==> src/rtl/serial_frame_rx_if.sv <==
// serial_frame_rx_if: groups the receiver's line, control and output-buffer
// signals. The receiver connects through the slave modport; the driver/consumer
// side connects through the master modport.
interface serial_frame_rx_if #(
  parameter int FRAME_W = 11,
  parameter int CNT_W   = 6
);
  logic               en;
  logic               rx;
  logic               out_ready;
  logic [FRAME_W-1:0] out_data;
  logic               out_valid;
  logic [CNT_W-1:0]   frame_count;
  logic               frame_err;
  logic               overrun;
  logic               busy;

  modport slave (
    input  en, rx, out_ready,
    output out_data, out_valid, frame_count, frame_err, overrun, busy
  );

  modport master (
    output en, rx, out_ready,
    input  out_data, out_valid, frame_count, frame_err, overrun, busy
  );
endinterface

==> src/rtl/serial_frame_rx.sv <==
// serial_frame_rx: single-clock serial frame receiver, one bit per clock.
// Frame = start(0), FRAME_W data bits LSB first, [even parity], stop(1).
// Accepted frames land in a one-entry valid/ready output buffer; a good frame
// arriving while the buffer is full and not being drained is dropped and sets
// the sticky overrun flag.
// Optional feature: define PARITY_CHECK_EN to add the even-parity bit and its
// PARITY state.
//
// state     | meaning
// ----------+------------------------------------------------------------
// IDLE      | waiting for a start bit (rx=0) with en=1
// DATA      | sampling FRAME_W data bits into the shift register
// PARITY    | sampling/checking the parity bit (PARITY_CHECK_EN only)
// STOP      | sampling the stop bit; 1 completes, 0 is a framing error
// WAIT_HIGH | after a framing error, waiting for the line to return high
module serial_frame_rx #(
  parameter int FRAME_W = 11,
  parameter int CNT_W   = 6
) (
  input logic           clk,
  input logic           rst,
  serial_frame_rx_if.slave bus
);

  localparam int BIT_W = (FRAME_W > 1) ? $clog2(FRAME_W) : 1;
  localparam logic [BIT_W-1:0] LAST_BIT = BIT_W'(FRAME_W - 1);

  typedef enum logic [2:0] {
    IDLE,
    DATA,
`ifdef PARITY_CHECK_EN
    PARITY,
`endif
    STOP,
    WAIT_HIGH
  } state_t;

  state_t             r_state;
  state_t             w_state_nxt;
  logic [BIT_W-1:0]   r_bit_cnt;
  logic [FRAME_W-1:0] r_shift;
  logic [FRAME_W-1:0] r_data;
  logic               r_valid;
  logic [CNT_W-1:0]   r_count;
  logic               r_err;
  logic               r_ovr;
  logic               w_complete;
  logic               w_err;
`ifdef PARITY_CHECK_EN
  logic               r_par_fail;
  logic               w_par_bad;

  // Even parity: data bits XOR parity bit must be zero.
  assign w_par_bad = (^r_shift) ^ bus.rx;
`endif

  // State register.
  always_ff @(posedge clk or posedge rst) begin
    if (rst) r_state <= IDLE;
    else     r_state <= w_state_nxt;
  end

  // Next-state decode plus the frame-complete and frame-error strobes.
  always_comb begin
    w_state_nxt = r_state;
    w_complete  = 1'b0;
    w_err       = 1'b0;
    if (!bus.en) begin
      w_state_nxt = IDLE;
    end else begin
      case (r_state)
        IDLE: begin
          if (!bus.rx) w_state_nxt = DATA;
        end
        DATA: begin
`ifdef PARITY_CHECK_EN
          if (r_bit_cnt == LAST_BIT) w_state_nxt = PARITY;
`else
          if (r_bit_cnt == LAST_BIT) w_state_nxt = STOP;
`endif
        end
`ifdef PARITY_CHECK_EN
        PARITY: begin
          w_state_nxt = STOP;
          w_err       = w_par_bad;
        end
`endif
        STOP: begin
`ifdef PARITY_CHECK_EN
          // A parity failure already pulsed frame_err; the stop bit then only
          // decides whether to wait for the line to recover.
          if (bus.rx) begin
            w_state_nxt = IDLE;
            w_complete  = ~r_par_fail;
          end else begin
            w_state_nxt = WAIT_HIGH;
            w_err       = ~r_par_fail;
          end
`else
          if (bus.rx) begin
            w_state_nxt = IDLE;
            w_complete  = 1'b1;
          end else begin
            w_state_nxt = WAIT_HIGH;
            w_err       = 1'b1;
          end
`endif
        end
        WAIT_HIGH: begin
          if (bus.rx) w_state_nxt = IDLE;
        end
        default: w_state_nxt = IDLE;
      endcase
    end
  end

  // Bit counter and shift register; counter is held clear while idle so a
  // start bit always begins at bit 0.
  always_ff @(posedge clk or posedge rst) begin
    if (rst) begin
      r_bit_cnt <= '0;
      r_shift   <= '0;
    end else if (r_state == IDLE) begin
      r_bit_cnt <= '0;
    end else if (r_state == DATA && bus.en) begin
      r_shift[r_bit_cnt] <= bus.rx;
      r_bit_cnt          <= r_bit_cnt + 1'b1;
    end
  end

`ifdef PARITY_CHECK_EN
  // Remember a parity failure until the stop bit has been sampled.
  always_ff @(posedge clk or posedge rst) begin
    if (rst)                              r_par_fail <= 1'b0;
    else if (r_state == IDLE)             r_par_fail <= 1'b0;
    else if (r_state == PARITY && bus.en) r_par_fail <= w_par_bad;
  end
`endif

  // Output buffer, frame counter, error pulse and sticky overrun.
  always_ff @(posedge clk or posedge rst) begin
    if (rst) begin
      r_data  <= '0;
      r_valid <= 1'b0;
      r_count <= '0;
      r_err   <= 1'b0;
      r_ovr   <= 1'b0;
    end else begin
      r_err <= w_err;
      if (w_complete) begin
        if (!r_valid || bus.out_ready) begin
          r_data  <= r_shift;
          r_valid <= 1'b1;
          r_count <= r_count + 1'b1;
        end else begin
          r_ovr <= 1'b1;
        end
      end else if (r_valid && bus.out_ready) begin
        r_valid <= 1'b0;
      end
    end
  end

  assign bus.out_data    = r_data;
  assign bus.out_valid   = r_valid;
  assign bus.frame_count = r_count;
  assign bus.frame_err   = r_err;
  assign bus.overrun     = r_ovr;
  assign bus.busy        = (r_state != IDLE);

endmodule

==> src/flat_wrapper.sv <==
// flat-port wrapper written by rule: the top's interface ports become plain ports
module serial_frame_rx_flat 
#(
  parameter int FRAME_W = 11,
  parameter int CNT_W   = 6
)
  (clk, rst, bus_en, bus_rx, bus_out_ready, bus_out_data, bus_out_valid, bus_frame_count, bus_frame_err, bus_overrun, bus_busy);
  serial_frame_rx_if #(.FRAME_W(FRAME_W), .CNT_W(CNT_W)) bus_i ();
  input logic clk;
  input logic rst;
  input wire logic [$bits(bus_i.en)-1:0] bus_en;
  input wire logic [$bits(bus_i.rx)-1:0] bus_rx;
  input wire logic [$bits(bus_i.out_ready)-1:0] bus_out_ready;
  output wire logic [$bits(bus_i.out_data)-1:0] bus_out_data;
  output wire logic [$bits(bus_i.out_valid)-1:0] bus_out_valid;
  output wire logic [$bits(bus_i.frame_count)-1:0] bus_frame_count;
  output wire logic [$bits(bus_i.frame_err)-1:0] bus_frame_err;
  output wire logic [$bits(bus_i.overrun)-1:0] bus_overrun;
  output wire logic [$bits(bus_i.busy)-1:0] bus_busy;
  assign bus_i.en = bus_en;
  assign bus_i.rx = bus_rx;
  assign bus_i.out_ready = bus_out_ready;
  assign bus_out_data = bus_i.out_data;
  assign bus_out_valid = bus_i.out_valid;
  assign bus_frame_count = bus_i.frame_count;
  assign bus_frame_err = bus_i.frame_err;
  assign bus_overrun = bus_i.overrun;
  assign bus_busy = bus_i.busy;
  serial_frame_rx #(.FRAME_W(FRAME_W), .CNT_W(CNT_W)) u_core (.clk(clk), .rst(rst), .bus(bus_i));
endmodule
==> config.mk <==
export PLATFORM = ihp-sg13g2
export DESIGN_NAME = serial_frame_rx_flat
export DESIGN_NICKNAME = d
export VERILOG_FILES = /design/src/rtl/serial_frame_rx_if.sv /design/src/rtl/serial_frame_rx.sv /design/src/flat_wrapper.sv
export SDC_FILE = /design/constraint.sdc
export NUM_CORES = 1
export LEC_CHECK = 0
export ABC_AREA = 1
export BUFFER_PORTS_ARGS = -buffer_cell sg13g2_buf_2
export CAP_MARGIN = 15
export CORE_UTILIZATION = 56
export CTS_CLUSTER_DIAMETER = 150
export DETAILED_ROUTE_END_ITERATION = 7
export GPL_TIMING_DRIVEN = 0
export HOLD_SLACK_MARGIN = 0.12
export PLACE_DENSITY = 0.92
export SYNTH_ARGS = -nofsm -noshare
export SYNTH_HDL_FRONTEND = slang
export SYNTH_SLANG_ARGS = --single-unit
==> constraint.sdc <==
create_clock -name clk -period 1.3 [get_ports clk]
set_input_delay 0.39 -clock clk [delete_from_list [all_inputs] [get_ports clk]]
set_output_delay 0.39 -clock clk [all_outputs]
set_load 0.02 [all_outputs]
==> results of run 1 <==
cell families after synthesis:
logic type | synth area share [%]
buffers and inverters | 6.534
DFF | 58.28
AOI/OAI and AO/OA | 7.585
xor gates and xnor gates | 2.334
and+or+nand+nor | 25.26
metrics by stage:
step	utilization (%)	total power (uW)	hold WS [ns]	cells
final	67.67	2681	0.2867	246
after global routing	67.67	2791	0.3050	246
after CTS	67.40	2696	0.2899	244
after detailed placement	64.63	2191	0.2778	232
after global placement	62.85	2158	0.2731	219
after floorplan	-	2054	0.2657	194
worst register-to-register path: stages, from the launching register on:
cell	delay, ns
dfrbpq_1	0.23
inv_4	0.05
nand3_1	0.19
nor2_2	0.17
buf_8	0.11
buf_1	0.14
nand3_1	0.10
nand2_1	0.06
nand2_1	0.04
synthesized netlist by cell type (all sizes together):
cell type,instances,area (um^2)
nor2,11,87.09
nor3,1,16.33
xnor2,5,72.58
o21ai,23,208.7
buf,6,65.32
dfrbpq,37,1813
nand2,56,410.1
nand3,14,127.0
nand2b,3,27.22
nand4,8,87.09
nor2b,2,21.77
inv,24,137.9
and2,1,9.072
a21oi,3,27.22
registers in the layout, summed over array words and instances, names as in the netlist:
signal,count
u_core.r_bit_cnt,4
u_core.bus.out_data,11
u_core.bus.overrun,1
u_core.r_state,2
u_core.bus.out_valid,1
u_core.bus.frame_count,6
u_core.r_shift,11
u_core.bus.frame_err,1
how the worst min path moves through the flow:
stage                       start            endpoint  slack, ns  cells after the start
3_5_place_dp   u_core.bus.overrun  u_core.bus.overrun       0.28                      1
2_1_floorplan   u_core.r_shift[0]   u_core.r_shift[0]       0.27                      2
4_1_cts        u_core.bus.overrun  u_core.bus.overrun       0.29                      1
6_report       u_core.bus.overrun  u_core.bus.overrun       0.29                      1
3_3_place_gp   u_core.bus.overrun  u_core.bus.overrun       0.27                      1
5_1_grt        u_core.bus.overrun  u_core.bus.overrun       0.30                      1
power groups by stage:
stage               clock network, uW  logic [uW]  registers (uW)
floorplan                           0         192            1860
global placement                    0         325            1830
detailed placement                  0         350            1840
CTS                               520         351            1820
global route                      567         388            1840
finish                            509         348            1820
final cells by class:
cell class	count	share of cell area, %
Multi-Input combinational cell	127	30.45
Sequential cell	37	50.45
Clock buffer	9	3.636
Clock inverter	3	0.4545
Timing Repair Buffer	40	9.343
Inverter	24	3.838
Buffer	6	1.818
routing by layer:
metal   share of wire (%)  GRT usage (%)
Metal5                  0              0
Metal4                2.8              0
Metal3                 43          8.942
Metal2                 54          17.03
timing repair:
item,in CTS,in global routing
setup endpoints to repair,0,5
setup buffers,0,2
endpoints found under the hold margin,0,0
==> metrics.md, run 1 <==
| Metric | Value |
|---|---|
| Status | `finished, final reports clean` |
| Crit path buf inv count | `3` |
| Synthesized area | `3110 um^2` |
| Number of antenna violations at the first check in global routing | `0` |
| Syn_area_per_cell | `16.03 um^2` |
| Final WS setup | `0.09231 ns` |
| Core Region | `5309 um^2` |
| Min-delay worst type | `reg -> reg` |
| Peak fanout along the critical path | `8` |
| I/O pins | `26` |
| Max Slew Vio Count | `0` |
| Pint | `2139 uW` |
| Global-route usage over all layers | `6.214%` |
| Detailed placement HPWL | `3.961 mm` |
| DR vias | `1427` |
| Max clock buf depth | `2` |
| Seq. cell area | `1813 um^2` |
| Tap Count | `0` |
| Delay-heaviest family, CP | `simple AND/OR/NAND/NOR gates` |
| Drt first-iter violations | `81` |
| Wire length on Metal3 | `2.198 mm` |
| RePlAce Congestion | `0.4824` |
| R2R setup slack | `0.09 ns` |
| Number of global-route vias before repair | `1397` |
| R2r worst-path depth | `8` |
| Vias per inst | `5.801` |
| DRT Pass-1 Iters | `4` |
| Worst path max stage delay | `0.23 ns` |
| Sw frac | `20.21%` |
| Comb power frac | `13.0%` |
| Share of layout cells above drive strength 1 | `18.29%` |
| Clock sinks | `37` |
| Worst slack, placed | `-0.1629 ns` |
| Capture point of the worst reg-to-reg path | `u_core.r_shift[0]` |
| Synth warn | `1` |
| Final wirelength | `5.088 mm` |
| Clock latency on the worst-skew pair | `0.22 ns` |
| Pwr dens | `746.2 nW/um^2` |
| Die height | `109.5 um` |
| Critical Path, Cell by Cell | `inv_4 -> nand3_1 -> nor2_2 -> buf_8 -> buf_1 -> nand3_1 -> nand2_1 -> nand2_1` |
| DRC | `0` |
| Post-synthesis sequential area ratio | `58.28%` |
| Net Switching | `541.7 uW` |
| Combined area of the multi-input logic cells | `1094 um^2` |
| P_leak | `0.1282 uW` |
| Endpoints failing setup | `0` |
| First-pass GRT wire length | `8.251 mm` |
| Maximum Capacitance Violations | `0` |
| Port bufs | `25` |
| Setup crit end kind | `flop` |
| Final period util | `92.90%` |
| Crit-path slowest cell | `dfrbpq_1` |
| CTS tree | `built` |
| Clock-pin transition on the worst setup and hold timing paths | `0.04 ns` |
| RSZ-0062 raised after global routing | `false` |
| H-tree depth | `3` |
| Min Tclk post-route | `1.208 ns` |
| CP startpoint | `u_core.r_state[1]` |
| Final Skew | `0.005759 ns` |
| Overall die area | `11990 um^2` |
| Die width | `109.5 um` |
| Hold-fix buffers, CTS | `0` |
| Required time of the critical path | `1.40 ns` |
| Antenna cell count | `0` |
| Area Growth Syn to Fin | `15.52%` |
| Relative slew slack | `90.86%` |
| Post-CTS sizing | `0` |
| Max Clock Freq | `828.0 MHz` |
| WL Metal4 | `143 um` |
| Synth unique cells | `21` |
| R2r startpoint | `u_core.r_state[1]` |
| Most common cell after layout, fill and taps aside | `nand2_1` |
| Critical path data arrival time | `1.31 ns` |
| Sequential Power Share | `68.0%` |
| #FFs+latches synth | `37` |
| Root Driver | `buf_4` |
| Routed length per placed instance | `20.68 um` |
| Pin count of the biggest net entering global routing | `9` |
| # fillers | `241` |
| Worst-Margin Slew | `0.2292 ns` |
| Post-DP Area | `3431 um^2` |
| Final Cell Area | `3593 um^2` |
| Worst Setup EP | `u_core.r_shift[0]` |
| Final hold violation count | `0` |
| Setup TNS Final | `0 ns` |
| FP Rows | `19` |
| Max-fanout violation count | `0` |
| WS Path Type | `reg -> reg` |
| Post-Syn Nets | `199` |
| Post-synthesis instance total | `194` |
| Num CTS Buffers | `9` |
| Remaining Overflow, GRT | `0` |
| Clock power frac | `19.0%` |
| Critical Path Stages | `8` |
| Initial core utilization | `58.58%` |
| Worst IR Drop VDD | `4.586 mV` |
| Critical Path Start Type | `flop` |
| Final #Nets | `250` |
| Routed Antenna Nets | `0` |
| Commonest cells after routing, fill and taps aside | `nand2_1, dfrbpq_1, buf_2` |
| Metal2 WL | `2.746 mm` |
No activity file was read; power rests on OpenSTA's default activity.
==> run 2: changes to the inputs <==
--- a/config.mk
+++ b/config.mk
@@ -5,15 +5,17 @@
 export SDC_FILE = /design/constraint.sdc
 export NUM_CORES = 1
 export LEC_CHECK = 0
-export ABC_AREA = 1
-export BUFFER_PORTS_ARGS = -buffer_cell sg13g2_buf_2
 export CAP_MARGIN = 15
-export CORE_UTILIZATION = 56
+export CELL_PAD_IN_SITES_DETAIL_PLACEMENT = 1
+export CELL_PAD_IN_SITES_GLOBAL_PLACEMENT = 2
+export CORE_ASPECT_RATIO = 1.75
+export CORE_UTILIZATION = 43
 export CTS_CLUSTER_DIAMETER = 150
 export DETAILED_ROUTE_END_ITERATION = 7
+export DONT_BUFFER_PORTS = 1
 export GPL_TIMING_DRIVEN = 0
 export HOLD_SLACK_MARGIN = 0.12
-export PLACE_DENSITY = 0.92
+export PLACE_DENSITY = 0.91
 export SYNTH_ARGS = -nofsm -noshare
 export SYNTH_HDL_FRONTEND = slang
 export SYNTH_SLANG_ARGS = --single-unit
==> metrics.md, run 2 <==
| Metric | Value |
|---|---|
| Clock latency on the worst-skew pair | `0.22 ns` |
| R2r startpoint | `u_core.r_state[0]` |
| Min-delay worst type | `in -> reg` |
| Predominant post-synthesis flop cell | `dfrbpq_1` |
| R2r worst-path depth | `6` |
| Final WS setup | `0.08169 ns` |
| Hold-fix buffers, CTS | `0` |
| Antenna cell count | `0` |
| Comb power frac | `3.6%` |
| Max-fanout violation count | `0` |
| #FFs+latches synth | `37` |
| Final #Nets | `167` |
| Compound-Gate Fraction of Synth Area | `3.772%` |
| Post-Syn Nets | `140` |
| Hold Path Origin | `bus_rx` |
| RePlAce Congestion | `0.4648` |
| Share of layout cells above drive strength 1 | `12.88%` |
| WHS Endpoint | `u_core.bus.frame_err` |
| Capture point of the worst reg-to-reg path | `u_core.bus.out_data[6]` |
| Endpoints failing setup | `0` |
| Worst slack, placed | `-0.3923 ns` |
| Largest family of logic cells by synthesized area | `simple AND/OR/NAND/NOR gates` |
| CTS tree | `built` |
| Net Switching | `306.9 uW` |
| Most common cell after layout, fill and taps aside | `dfrbpq_1` |
| DR vias | `1066` |
| Sw frac | `14.14%` |
| Vias per inst | `6.540` |
| Clock-pin transition on the worst setup and hold timing paths | `0.04 ns` |
| Hold path cells | `2` |
| Post-synth top area share | `60.80%` |
| Port bufs | `0` |
| Overall die area | `14220 um^2` |
| Setup TNS Final | `0 ns` |
| FP Rows | `28` |
| Hold_ws | `0.2976 ns` |
| Peak fanout along the critical path | `8` |
| # fillers | `422` |
| DRC | `0` |
| Synthesized area | `2981 um^2` |
| Syn_area_per_cell | `22.08 um^2` |
| I/O pins | `26` |
| Routed length per placed instance | `29.91 um` |
| Yosys top cell by area | `dfrbpq_1` |
| Sequential Power Share | `72.8%` |
| Critical Path Start Type | `input port` |
| Final Skew | `0.006093 ns` |
| Die height | `145.1 um` |
| Commonest cells after routing, fill and taps aside | `dfrbpq_1, mux2_1, buf_1` |
| Area Growth Syn to Fin | `9.495%` |
| Worst path max stage delay | `0.21 ns` |
| Drt first-iter violations | `79` |
| Post-synthesis sequential area ratio | `60.80%` |
| Pin count of the biggest net entering global routing | `9` |
| Crit-path slowest cell | `nand4_1` |
| Clock power frac | `23.6%` |
| Max Clock Freq | `820.8 MHz` |
| Count leader, synth | `dfrbpq_1` |
| Pwr dens | `664.9 nW/um^2` |
| Global-route usage over all layers | `5.459%` |
| Worst IR Drop VDD | `3.648 mV` |
| Maximum Capacitance Violations | `0` |
| Number of antenna violations at the first check in global routing | `0` |
| Max Slew Vio Count | `0` |
| Final hold violation count | `0` |
| RSZ-0062 raised after global routing | `false` |
| Top post-synthesis cells by area | `dfrbpq_1, mux2_1, nor3_1, nor2_1, xnor2_1` |
| Remaining Overflow, GRT | `0` |
| Required time of the critical path | `1.41 ns` |
| Min Tclk post-route | `1.218 ns` |
| Post-synth top cells | `dfrbpq_1, mux2_1, nor2_1` |
| DRT Pass-1 Iters | `4` |
| Die width | `97.94 um` |
| XOR/XNOR share of the synthesized area | `2.922%` |
| Detailed placement HPWL | `3.854 mm` |
| Max clock buf depth | `2` |
| R2R setup slack | `0.09 ns` |
| Worst-Margin Slew | `0.2274 ns` |
| Final wirelength | `4.876 mm` |
| Setup crit end kind | `flop` |
| Post-synthesis mux area share | `14.00%` |
| Tap Count | `0` |
| WS Path Type | `in -> reg` |
| Status | `finished, final reports clean` |
| Synth unique cells | `28` |
| Pint | `1863 uW` |
| Number of global-route vias before repair | `1174` |
| Core Region | `6604 um^2` |
| Root Driver | `buf_4` |
| Critical Path, Cell by Cell | `buf_8 -> buf_1 -> nor2b_2 -> nand4_1 -> nor3_1 -> mux2_1` |
| First-pass GRT wire length | `8.121 mm` |
| Final period util | `93.72%` |
| Simple-gate share of the synthesized area | `14.30%` |
| Routed Antenna Nets | `0` |
| Relative slew slack | `90.93%` |
| H-tree depth | `3` |
| Post-synthesis instance total | `135` |
| Num CTS Buffers | `9` |
| Critical path data arrival time | `1.32 ns` |
| Clock sinks | `37` |
| Initial core utilization | `45.14%` |
| P_leak | `0.2095 uW` |
| Synth warn | `1` |
## run 2: cell types whose count changed in the layout (fill, tap and decap cells not counted), sizes merged, moves of 3 or more
cell	previous run	this run
a21o	0	3
buf	55	33
inv	27	9
mux2	0	23
nand2	56	6
nand3	14	3
nand3b	0	3
nand4	8	3
nor2	11	8
nor3	1	8
o21ai	23	6
## run 2: worst max path at each step
| stage | start | endpoint | slack, ns | cells past startpoint |
|---|---|---|---|---|
| after global placement | rst | u_core.bus.out_data[0] | -0.12 | 1 |
| after global routing | u_core.r_state[0] | u_core.bus.frame_count[5] | 0.004 | 5 |
| after CTS | u_core.r_state[1] | bus_busy | 0.01 | 3 |
| final | bus_en | u_core.r_shift[4] | 0.08 | 6 |
| after floorplan | rst | u_core.bus.frame_count[0] | 0.06 | 1 |
| after detailed placement | bus_en | u_core.bus.out_data[6] | -0.39 | 7 |
## run 2: cell families after synthesis
logic type                count (synthesis)
xor gates and xnor gates                  6
AOI/OAI and AO/OA                        11
muxes                                    23
buffers and inverters                    14
DFF                                      37
and+or+nand+nor                          44
## run 2: power by group through the flow
stage / Clock [uW] / Sequential (uW) / Combinational (uW)
after floorplan: 0 / 1600 / 54.3
after CTS: 527 / 1580 / 77.7
final: 513 / 1580 / 77.5
after global placement: 0 / 1600 / 62.6
after global routing: 578 / 1580 / 87.7
after detailed placement: 0 / 1600 / 77.2
## run 2: critical path: cells and delay by family
| kind | cells | cell delay, ns |
|---|---|---|
| buffers and inverters | 2 | 0.21 |
| AND/OR/NAND/NOR | 3 | 0.54 |
| multiplexers | 1 | 0.19 |
## run 2: layout make-up
class	count	area, um^2	area share (%)
multi-input combinational	84	1054	32.30
clock buffer	9	130.6	4.002
timing repair buffer	16	125.2	3.835
sequential	37	1813	55.53
buffer	8	92.53	2.835
inverter	6	32.66	1.001
clock inverter	3	16.33	0.5003
## run 2: metal layers
metal	wire [um]	part of all wire (%)	GRT usage (%)
Metal2	3020	62	16.28
Metal3	1788	37	6.637
Metal4	68	1.4	0
Metal5	0	0	0
## run 2: what timing repair did
action                                  in CTS  in global routing
pin swaps                                    1                  0
gates resized for setup                      1                  3
endpoints found under the setup margin       8                  9
setup buffers                                1                  1
## run 2: per-stage QoR
stage               instances  instance area, um^2  power (uW)  utilization, %
finish                    163                 3264        2170           49.42
CTS                       162                 3239        2185           49.04
global placement          135                 2981        1664           45.14
detailed placement        149                 3083        1676           46.68
floorplan                 135                 2981        1652               -
global route              163                 3264        2247           49.42
==> run 3: changes to the inputs <==
--- a/config.mk
+++ b/config.mk
@@ -8,14 +8,13 @@
 export CAP_MARGIN = 15
 export CELL_PAD_IN_SITES_DETAIL_PLACEMENT = 1
 export CELL_PAD_IN_SITES_GLOBAL_PLACEMENT = 2
-export CORE_ASPECT_RATIO = 1.75
-export CORE_UTILIZATION = 43
+export CORE_UTILIZATION = 45
+export CTS_BUF_LIST = sg13g2_buf_4
 export CTS_CLUSTER_DIAMETER = 150
 export DETAILED_ROUTE_END_ITERATION = 7
 export DONT_BUFFER_PORTS = 1
-export GPL_TIMING_DRIVEN = 0
 export HOLD_SLACK_MARGIN = 0.12
-export PLACE_DENSITY = 0.91
+export PLACE_DENSITY = 0.94
 export SYNTH_ARGS = -nofsm -noshare
 export SYNTH_HDL_FRONTEND = slang
 export SYNTH_SLANG_ARGS = --single-unit
==> constraint.sdc (replaced) <==
create_clock -name clk -period 1.3 [get_ports clk]
set_input_delay 0.26 -clock clk [delete_from_list [all_inputs] [get_ports clk]]
set_output_delay 0.26 -clock clk [all_outputs]
set_load 0.02 [all_outputs]
==> metrics.md, run 3 (synthesis results as in run 2) <==
| Metric | Value |
|---|---|
| Status | `finished, final reports clean` |
| Required time of the critical path | `1.40 ns` |
| Die height | `116.4 um` |
| Cell Count Post-Placement | `140` |
| Max-fanout violation count | `0` |
| WS Path Type | `reg -> reg` |
| Die width | `116.4 um` |
| Endpoints failing setup | `0` |
| Pwr dens | `680.7 nW/um^2` |
| Critical path data arrival time | `1.25 ns` |
| Final Skew | `0.004582 ns` |
| Max Slew Vio Count | `0` |
| RePlAce Congestion | `0.4638` |
| I/O pins | `26` |
| Detailed placement HPWL | `3.548 mm` |
| Final wirelength | `4.518 mm` |
| Max Clock Freq | `868.5 MHz` |
| Initial core utilization | `46.29%` |
| Capture point of the worst reg-to-reg path | `u_core.r_shift[8]` |
| Num CTS Buffers | `9` |
| Port bufs | `0` |
| WL Metal4 | `12 um` |
| Tap Count | `0` |
| Clock sinks | `37` |
| R2R setup slack | `0.15 ns` |
| Final #Nets | `157` |
| Post-route insts no fill | `153` |
| Maximum Capacitance Violations | `0` |
| Critical Path, Cell by Cell | `buf_1 -> nor2b_2 -> nand3b_1 -> nor4_1 -> mux2_1` |
| Most common cell after layout, fill and taps aside | `dfrbpq_1` |
| Share of layout cells above drive strength 1 | `9.804%` |
| Area Growth Syn to Fin | `6.147%` |
| Final hold violation count | `0` |
| Peak fanout along the critical path | `7` |
| Min-delay worst type | `in -> reg` |
| Final WS setup | `0.1486 ns` |
| Core Region | `6439 um^2` |
| Clock latency on the worst-skew pair | `0.22 ns` |
| First-pass GRT wire length | `7.372 mm` |
| Setup TNS Final | `0 ns` |
| Number of global-route vias before repair | `1097` |
| Drt first-iter violations | `56` |
| Final period util | `88.57%` |
| Seq. cell area | `1813 um^2` |
| CTS tree | `built` |
| DRT Pass-1 Iters | `4` |
| Antenna cell count | `0` |
| Post-CTS sizing | `0` |
| Layout Utilization | `49.14%` |
| Pin count of the biggest net entering global routing | `15` |
| Combined area of the multi-input logic cells | `1043 um^2` |
| Root Driver | `buf_4` |
| Worst IR Drop VDD | `3.232 mV` |
| Power Total | `2154 uW` |
| Global-route usage over all layers | `4.965%` |
| CP startpoint | `u_core.r_state[1]` |
| Worst-Margin Slew | `0.2713 ns` |
| Clock-pin transition on the worst setup and hold timing paths | `0.04 ns` |
| H-tree depth | `3` |
| Setup crit end kind | `flop` |
| R2r startpoint | `u_core.r_state[1]` |
| Wire length on Metal3 | `1.827 mm` |
| DRC | `0` |
| DR vias | `1015` |
| Crit-path slowest cell | `nand3b_1` |
| Routed Antenna Nets | `0` |
| Critical Path Start Type | `flop` |
| Worst Setup EP | `u_core.r_shift[8]` |
| Worst path max stage delay | `0.26 ns` |
| P_leak | `0.2074 uW` |
| Worst slack, placed | `0.1599 ns` |
| Remaining Overflow, GRT | `0` |
| # fillers | `403` |
| FP Rows | `21` |
| Routed length per placed instance | `29.53 um` |
| Overall die area | `13550 um^2` |
| Number of antenna violations at the first check in global routing | `0` |
| Min Tclk post-route | `1.151 ns` |
| Max clock buf depth | `2` |
| Vias per inst | `6.634` |
| Relative slew slack | `89.18%` |
| Commonest cells after routing, fill and taps aside | `dfrbpq_1, mux2_1, buf_1` |
| Metal2 WL | `2.679 mm` |
| RSZ-0062 raised after global routing | `false` |
| R2r worst-path depth | `5` |
run 3: changes by cell type in the layout (fill, tap and decap cells not counted), sizes merged:
cell,change
buf,-11
dlygate4sd3,+1
run 3: final cells by class:
| type | instances | area share, % |
|---|---|---|
| Clock inverter | 3 | 0.5161 |
| Timing Repair Buffer | 14 | 4.071 |
| Multi-Input combinational cell | 84 | 32.97 |
| Inverter | 6 | 1.032 |
| Sequential cell | 37 | 57.28 |
| Clock buffer | 9 | 4.128 |
run 3: how the worst min path moves through the flow:
stage	start	to	slack, ns	cells past startpoint
after detailed placement	u_core.r_shift[10]	u_core.r_shift[10]	0.31	1
after global routing	bus_en	u_core.r_state[0]	0.14	2
final	bus_en	u_core.r_state[0]	0.14	2
after CTS	bus_en	u_core.r_state[1]	0.12	2
after global placement	u_core.r_shift[2]	u_core.bus.out_data[2]	0.31	1
after floorplan	u_core.r_shift[10]	u_core.bus.out_data[10]	0.30	1
run 3: repair_timing:
action / in CTS / in global routing
hold buffers: 0 / 1
setup buffers: 0 / 0
endpoints found under the setup margin: 0 / 0
hold endpoints to repair: 0 / 1
run 3: stage by stage:
step	area, um^2	hold slack (ns)
after floorplan	2981	0.2988
after global placement	3001	0.3117
after detailed placement	3001	0.3135
after CTS	3148	0.1239
after global routing	3164	0.1379
final	3164	0.1447
run 3: report_power, final:
part | switching, uW | internal (uW) | total, uW
logic | 36.4 | 26.9 | 63.2
registers | 12.3 | 1570 | 1580
clock network | 247 | 260 | 507
total | 295 | 1860 | 2150
run 3: per-layer routing:
layer   vias to the layer above  share of wire [%]  GRT usage, %
Metal4                        0               0.27             0
Metal1                      528                  -             -
Metal5                        -                  0             0
Metal2                      483                 59         14.31
Metal3                        4                 40         6.606
run 3: worst max-delay path: cells and delay by family (launching register included):
kind | cells | cell delay [ns]
simple gates | 3 | 0.55
mux | 1 | 0.20
flops | 1 | 0.18
buf+inv | 1 | 0.12
